<file path="src/rtl/mult_sequencer.sv">
// Control sequencer for the 4x4 shift-add multiplier datapath.
// Walks LOAD, INIT, four ITER steps, OUT and DONE, driving the datapath control lines.
module mult_sequencer (
    input  logic sys_clk,
    input  logic sys_rst,
    input  logic start,
    input  logic flag,
    output logic busy,
    output logic done,
    output logic enA,
    output logic enB,
    output logic enDPO,
    output logic ABsel,
    output logic sr_c1,
    output logic sr_c0,
    output logic enSR,
    output logic SRsel,
    output logic alu_c2,
    output logic alu_c1,
    output logic alu_c0,
    output logic enACC,
    output logic clrACC
);

    localparam int unsigned K_W   = 2;
    localparam int unsigned ALU_W = 3;

    typedef enum logic [2:0] {
        S_IDLE = 3'd0,
        S_LOAD = 3'd1,
        S_INIT = 3'd2,
        S_ITER = 3'd3,
        S_OUT  = 3'd4,
        S_DONE = 3'd5
    } state_t;

    state_t           r_state;
    logic [K_W-1:0]   r_k;
    logic [ALU_W-1:0] w_alu;

    // State register and iteration counter
    always_ff @(posedge sys_clk) begin
        if (sys_rst) begin
            r_state <= S_IDLE;
            r_k     <= '0;
        end else begin
            case (r_state)
                S_IDLE: if (start) r_state <= S_LOAD;
                S_LOAD: r_state <= S_INIT;
                S_INIT: begin
                    r_k     <= '0;
                    r_state <= S_ITER;
                end
                S_ITER: begin
                    if (r_k == K_W'(3)) begin
                        r_state <= S_OUT;
                    end else begin
                        r_k <= r_k + K_W'(1);
                    end
                end
                S_OUT:  r_state <= S_DONE;
                S_DONE: r_state <= start ? S_LOAD : S_IDLE;
                default: r_state <= S_IDLE;
            endcase
        end
    end

    // Control decode; in ITER the add term follows the current multiplier LSB
    always_comb begin
        busy   = 1'b0;
        done   = 1'b0;
        enA    = 1'b0;
        enB    = 1'b0;
        enDPO  = 1'b0;
        ABsel  = 1'b0;
        sr_c1  = 1'b0;
        sr_c0  = 1'b0;
        enSR   = 1'b0;
        SRsel  = 1'b0;
        enACC  = 1'b0;
        clrACC = 1'b0;
        w_alu  = '0;
        case (r_state)
            S_LOAD: begin
                busy = 1'b1;
                enA  = 1'b1;
                enB  = 1'b1;
            end
            S_INIT: begin
                busy   = 1'b1;
                ABsel  = 1'b1;
                sr_c1  = 1'b1;
                sr_c0  = 1'b1;
                enSR   = 1'b1;
                clrACC = 1'b1;
            end
            S_ITER: begin
                busy  = 1'b1;
                sr_c0 = 1'b1;
                enSR  = 1'b1;
                if (flag) begin
                    w_alu = ALU_W'(r_k) + ALU_W'(1);
                    enACC = 1'b1;
                end
            end
            S_OUT: begin
                busy  = 1'b1;
                enDPO = 1'b1;
            end
            S_DONE: done = 1'b1;
            default: ;
        endcase
    end

    assign alu_c2 = w_alu[2];
    assign alu_c1 = w_alu[1];
    assign alu_c0 = w_alu[0];

endmodule

</file>
<file path="config.mk">
export PLATFORM = ihp-sg13g2
export DESIGN_NAME = mult_sequencer
export DESIGN_NICKNAME = d
export VERILOG_FILES = /design/src/rtl/mult_sequencer.sv
export SDC_FILE = /design/constraint.sdc
export NUM_CORES = 1
export LEC_CHECK = 0
export BUFFER_PORTS_ARGS = -buffer_cell sg13g2_buf_1
export CELL_PAD_IN_SITES_DETAIL_PLACEMENT = 1
export CELL_PAD_IN_SITES_GLOBAL_PLACEMENT = 2
export CORE_AREA = 25 25 88 91
export DETAILED_ROUTE_END_ITERATION = 8
export DIE_AREA = 0 0 113 116
export GPL_ROUTABILITY_DRIVEN = 1
export PLACE_DENSITY = 0.64
export REMOVE_ABC_BUFFERS = 1
export SKIP_LAST_GASP = 1
export SLEW_MARGIN = 40
export SYNTH_ARGS = -nofsm -noshare
export SYNTH_HDL_FRONTEND = slang
export SYNTH_SLANG_ARGS = --single-unit
</file>
<file path="constraint.sdc">
create_clock -name sys_clk -period 0.95 [get_ports sys_clk]
set_input_delay 0.19 -clock sys_clk [delete_from_list [all_inputs] [get_ports sys_clk]]
set_output_delay 0.19 -clock sys_clk [all_outputs]
set_load 0.02 [all_outputs]
</file>
* Word level (Yosys, flattened, before mapping) *
Index checks and enable logic that the tools add are counted.

word-level totals
  logic and storage cells = 35
  register bits after elaboration = 5
  input port bits = 4
  output and inout bits = 15

operators by class
  multiplexer cells = 16
  equal/unequal tests = 9
  reduce and logical (&&, ||, !) cells = 6
  add/sub/neg operators = 2

operator list
  operator             count
  $pmux 3 s6           1
  $mux 3               4
  $mux 1               9
  $eq 3x2->1 const B   2
  $eq 3x3->1 const B   2
  $ne 2x2->1 const B   3
  $pmux 2 s2           1
  $reduce_and 2->1     2
  $reduce_or 4->1      1
  $add 2x1->3 const B  1
  $eq 3x1->1 const B   1
  $logic_not 3->1      1
  $add 2x1->2 const B  1
  $eq 2x2->1 const B   1
  $mux 2               1
  $reduce_bool 2->1    1
  $reduce_or 2->1      1

* Depth between registers and ports, before layout *
Gate-level depths: netlist of the first run.

  depth in word-level cells = 3
  mapped depth = 4
  depth with buffers taken out = 3

* Worst setup path after synthesis of the first run *
No wires, ideal clock.

  path kind = flip-flop to output port
  from = reg r_state[1]
  to = out clrACC
  path slack = -15 ps
  required time = 760 ps
  cell stages (with the launch flop) = 4
  arrival time = 775 ps
  path buffers = 1
  cell sequence = dfrbpq_1 nor2b_2 and2_1 buf_1

on the way
  longest elaborated chain between the ends = 2

ends and longest elaborated chain
  what                    line  RTL
  start, declared         37    state_t r_state;
  start signal, assigned  62    S_DONE: r_state <= start ? S_LOAD : S_IDLE;
  $eq 3x2->1              n/a
  $mux 1                  n/a
  end, declared           22    output logic clrACC

No other way between the ends.

* Final worst setup path of the first run *
  from = reg r_state[2]
  to = out alu_c1

on the way
  longest elaborated chain between the ends = 2

ends and longest elaborated chain
  what           line  RTL
  $eq 3x2->1     83    case (r_state)
  $mux 3         83
  end, declared  19    output logic alu_c1,

No other way between the ends.

==> metrics.cfg, run 1 <==
[routing]
wl_per_cell_um = 23.5
wirelength_um = 1760
postRouteAntennaNets = 0
drtIter0Drc = 28
drc = 0
dr_total_vias = 360
drtPass1Iterations = 3
metal4_length_um = 11
drt-vias-per-instance = 4.80
top_layer = Metal4
wl_metal2_um = 1010
metal3_length_um = 741

[worst_setup_path]
crit_arrival_ps = 760
rrSetupSlack_ps = 120
worst-path-max-fanout = 4
crit_start = r_state[2]
path_class = reg -> out
endpoint = alu_c1
regToRegStartpoint = r_state[1]
critPathLaunchType = flip-flop
timing.rr.end = r_state[2]
required_ps = 760
r2r_cells = 5
end_kind = primary output

[clock_tree]
clock_latency_ps = 150
cts.sinks = 5
cts_tree = done
clkSlewWorstSetupHoldPaths_ps = 40
clockBufferDepth = 2
htreeDepth = 1
clock-root-buffer = buf_2
numCtsBuffers = 3

[floorplanning]
io_pins = 19
rows = 17
dieWidth_um = 113
core_area_um2 = 4010
start_util_pct = 16.3
die_y_um = 116
fp.dieArea_um2 = 13100
taps = 0

[sta]
worst_slack_ps = -3.51
max_clock_freq_ghz = 1.05
setup_viol = 1
worstMarginPinSlew_ps = 157
rsz0062_at_grt = yes
drv_slew = 0
layout_min_cycle_time_ps = 954
fin_setup_tns_ps = -3.51
hold_slack_ps = 245
final_hold_viol_count = 0
fin_skew_ps = 5.18
relSlewSlack_pct = 93.8
fanout_violations = 0
min_period_over_period_pct = 100

[power]
finalPower_mw = 0.585
vdd_drop_max_mv = 3.17
p_per_area_nw_per_um2 = 607
p_leak_nw = 189

[run]
max-cap-violations = 0

[global_route]
grt_max_degree = 9
antenna_found_initial = 0
grt_pass1_vias = 383
grtUsageTotal_pct = 2.00
grt_pass1_wl_um = 2690
grt.overflow.total = 0

[final_layout]
drive_gt1_share_pct = 37.3
area.growth.synth_to_final_pct = 47.5
final_common_cell = buf_2
diodes = 0
nets = 80
layout_common_cells = 12 x buf_2, 11 x buf_1, 6 x buf_8
fin_util_pct = 24.0
fill_cells = 310
stdcell_count = 75

[worst_hold_path]
min_path_type = in -> reg

[yosys]
yosys_register_bits = 5
synth_cells = 47
synth.mux.area_fraction_pct = 0
synth_top_area_share_pct = 37.5
synth_xor_area_share_pct = 2.22
synth_cell_types = 19
synth_compound_area_share_pct = 9.72
synth_top_cell_by_area = dfrbpq_1
synth_comb_area_leader = simple AND/OR/NAND/NOR gates
ys_seq_area_share_pct = 37.5
synthSimpleGateAreaFrac_pct = 30.6
netlist_area_um2 = 653
synth_area_leaders = dfrbpq_1 38%, a21oi_1 6.9%, buf_16 6.9%
yosysWarnings = 1
avgSynthCellArea_um2 = 13.9

[placed_design]
dp.cells = 65
io_buffers = 17
hpwl_um = 1430
gp_congestion = 0.523

[status]
violations = setup timing
status = complete, but fails checks

[cell usage after synthesis (all sizes together)]
library cell	instances
nand3b	1
inv	4
nand3	2
xnor2	1
nor2b	1
tiehi	1
nand2b	4
nor2	4
nand2	2
a21oi	5
tielo	1
o21ai	2
dfrbpq	5
and2	2
nand4	2
buf	6
nor3	4
[routing by layer]
layer	global-route usage (%)	vias to the layer above
Metal1	-	201
Metal2	5.06	157
Metal3	3.11	2
Metal4	0	0
Metal5	0	-
[final cells by class]
class | count | area, um^2 | share of cell area, %
inverters | 4 | 34.5 | 3.58
tie cells | 6 | 43.5 | 4.52
clock inverters | 1 | 5.44 | 0.565
flip-flops and latches | 5 | 250 | 26.0
multi-input cells | 30 | 299 | 31.1
clock buffers | 3 | 27.2 | 2.82
repair buffers | 26 | 303 | 31.5
[through the flow]
stage	worst slack [ps]	instance area (um^2)
3_5_place_dp	39.9	746
4_1_cts	-8.74	822
5_1_grt	-73.1	963
6_report	-3.51	963
3_3_place_gp	59.5	746
2_1_floorplan	-89.9	601
[timing repair]
item	in CTS	in global routing
pin swaps	1	2
gates resized for setup	11	17
endpoints found under the setup margin	14	14
hold buffers	0	0
setup buffers	3	3
[logic make-up (layout without fill, tap and decap cells)]
group	after synthesis	count (layout)
flip-flops	5	5
XOR/XNOR	1	1
AND/OR/NAND/NOR	22	22
buffers and inverters	10	34
AO/OA/AOI/OAI	7	7
other	2	6
[worst min-delay path by stage]
stage	from	cells past startpoint	slack [ps]	end
after floorplan	sys_rst	1	240	r_k[0]
after global placement	r_k[1]	2	340	r_k[1]
after detailed placement	r_k[1]	2	340	r_k[1]
after CTS	sys_rst	2	250	r_k[0]
after global routing	sys_rst	2	250	r_k[0]
final	sys_rst	2	250	r_k[0]
[report_power, final]
group	switching (mW)	internal [mW]	total, mW
clock	0.0589	0.0652	0.124
sequential	0.0102	0.303	0.313
combinational	0.0779	0.0703	0.148
total	0.147	0.438	0.585
[state kept, by name, indices dropped and copies added (netlist names)]
| name | flops |
|---|---|
| r_k | 2 |
| r_state | 3 |
[critical path, stage by stage (launching register included)]
cell and delay [ps]:
dfrbpq_2 210, inv_8 30, nand4_1 90, buf_2 120, a21oi_2 80, buf_8 90
Power figures use the tool's default switching activity.
==> inputs of run 2 (changes only) <==
- clock period: 0.95 -> 1.2 ns (I/O delays scaled with it)
==> metrics.cfg, run 2 (synthesis gave the netlist of run 1 again) <==
[final_layout]
largest_registers = r_state: 3 flops, r_k: 2 flops
largest_register_ffs = 3  ; unchanged
diodes = 0  ; unchanged
multi_input_area_um2 = 278  ; -7.3%
ff_latch_area_um2 = 247  ; -1.4%
stdcell_count = 71  ; -5.3%
drive_gt1_share_pct = 9.86  ; -27 points
nets = 76  ; -5.0%
final_common_cell = buf_1
design_area_um2 = 797  ; -17%
area.growth.synth_to_final_pct = 21.9
fill_cells = 326  ; +5.2%
regMostFlops = r_state
layout_common_cells = 21 x buf_1, 5 x a21oi_1, 5 x tiehi

[clock_tree]
htreeDepth = 1  ; unchanged
clock_latency_ps = 150  ; about the same
clkSlewWorstSetupHoldPaths_ps = 40  ; about the same
clockBufferDepth = 2  ; unchanged
postCtsHoldBufs = 0  ; unchanged
cts.sinks = 5  ; unchanged
cts_tree = done
clock-root-buffer = buf_2
numCtsBuffers = 3  ; unchanged

[placed_design]
gp_congestion = 0.526  ; +0.65%
placed_cell_area_um2 = 724  ; -2.9%
dp.cells = 62  ; -4.6%
hpwl_um = 1330  ; -7.6%
pre_cts_ws_ps = 176  ; +136 ps
io_buffers = 17  ; unchanged

[floorplanning]
core_area_um2 = 4010  ; unchanged
dieWidth_um = 113  ; unchanged
io_pins = 19  ; unchanged
start_util_pct = 16.3  ; unchanged
die_y_um = 116  ; unchanged
taps = 0  ; unchanged
rows = 17  ; unchanged
fp.dieArea_um2 = 13100  ; unchanged

[routing]
drt-vias-per-instance = 4.73  ; -1.4%
postRouteAntennaNets = 0  ; unchanged
metal4_length_um = 10  ; -9.1%
dr_total_vias = 336  ; -6.7%
drtIter0Drc = 17  ; -39%
wl_per_cell_um = 22.9  ; -2.8%
wl_metal2_um = 898  ; -11%
drtPass1Iterations = 4  ; +1
drc = 0  ; unchanged
metal3_length_um = 714  ; -3.6%
wirelength_um = 1620  ; -8.0%

[power]
vdd_drop_max_mv = 1.27  ; -60%
finalPower_mw = 0.429  ; -27%
p_leak_nw = 194  ; +2.7%
p_per_area_nw_per_um2 = 539  ; -11%

[worst_setup_path]
worst-path-max-fanout = 8  ; +4
path_class = reg -> out
end_kind = primary output
critPathLaunchType = flip-flop
required_ps = 960  ; +200 ps
crit_arrival_ps = 870  ; +110 ps

[sta]
fanout_violations = 0  ; unchanged
fin_setup_tns_ps = 0  ; +3.51 ps
layout_min_cycle_time_ps = 1110
min_period_over_period_pct = 92.1
drv_slew = 0  ; unchanged
fin_skew_ps = 4.18  ; -1.00 ps
rsz0062_at_grt = no
worst_slack_ps = 94.5  ; +98.0 ps
worstMarginPinSlew_ps = 139  ; -18.0 ps
max_clock_freq_ghz = 0.905
final_hold_viol_count = 0  ; unchanged
setup_viol = 0  ; -1
relSlewSlack_pct = 94.5  ; +0.72 points

[global_route]
grt_pass1_vias = 358  ; -6.5%
grt_max_degree = 9  ; unchanged
grt.overflow.total = 0  ; unchanged
antenna_found_initial = 0  ; unchanged
grt_pass1_wl_um = 2360  ; -12%
grtUsageTotal_pct = 1.75  ; -0.24 points

[status]
status = complete, no violations

[worst_hold_path]
min_path_type = in -> reg

[run]
max-cap-violations = 0  ; unchanged

## run 2: cell count changes in the layout (fill, tap and decap cells not counted), sizes merged
cell  previous run  this run
buf             29        25
## run 2: area by class of cell
type	instances	area share, %
clock buffer	3	3.42
clock inverter	1	0.683
multi-input combinational	30	34.9
tie	6	5.47
sequential	5	31.0
timing repair buffer	22	20.3
inverter	4	4.33
## run 2: worst max-delay path: stages, from the launching register on
cell and delay (ps):
dfrbpq_2 250, inv_8 40, nand4_1 100, buf_2 110, buf_1 70, inv_1 30, buf_1 120
## run 2: repair_timing
action,4_1_cts,5_1_grt
resized for setup,0,1
setup endpoints to repair,0,7
setup buffers,0,5
## run 2: path summary, 6_finish.rpt
check	from	end	slack (ps)	depth (start not counted)
worst max-delay path	r_state[2]	enACC	90	6
worst min-delay path	sys_rst	r_state[2]	300	2
worst max register to register	r_state[1]	r_k[0]	380	4
worst min register to register	r_k[1]	r_k[1]	350	2
## run 2: report_power, final
part           internal [mW]  total (mW)  switching, mW
sequential             0.238       0.248         0.0106
combinational         0.0302      0.0836         0.0534
clock                 0.0516      0.0972         0.0454
## run 2: layer usage
| layer | vias up | GRT usage (%) | share of wire, % |
|---|---|---|---|
| Metal3 | 2 | 2.77 | 44 |
| Metal1 | 194 | - | - |
| Metal5 | - | 0 | 0 |
| Metal2 | 140 | 4.40 | 55 |
| Metal4 | 0 | 0 | 0.62 |
## run 2: per-stage QoR
step,utilization (%),hold WS (ps)
floorplan,-,293
global placement,18.1,340
detailed placement,18.1,341
CTS,18.9,300
global route,19.9,310
finish,19.9,301
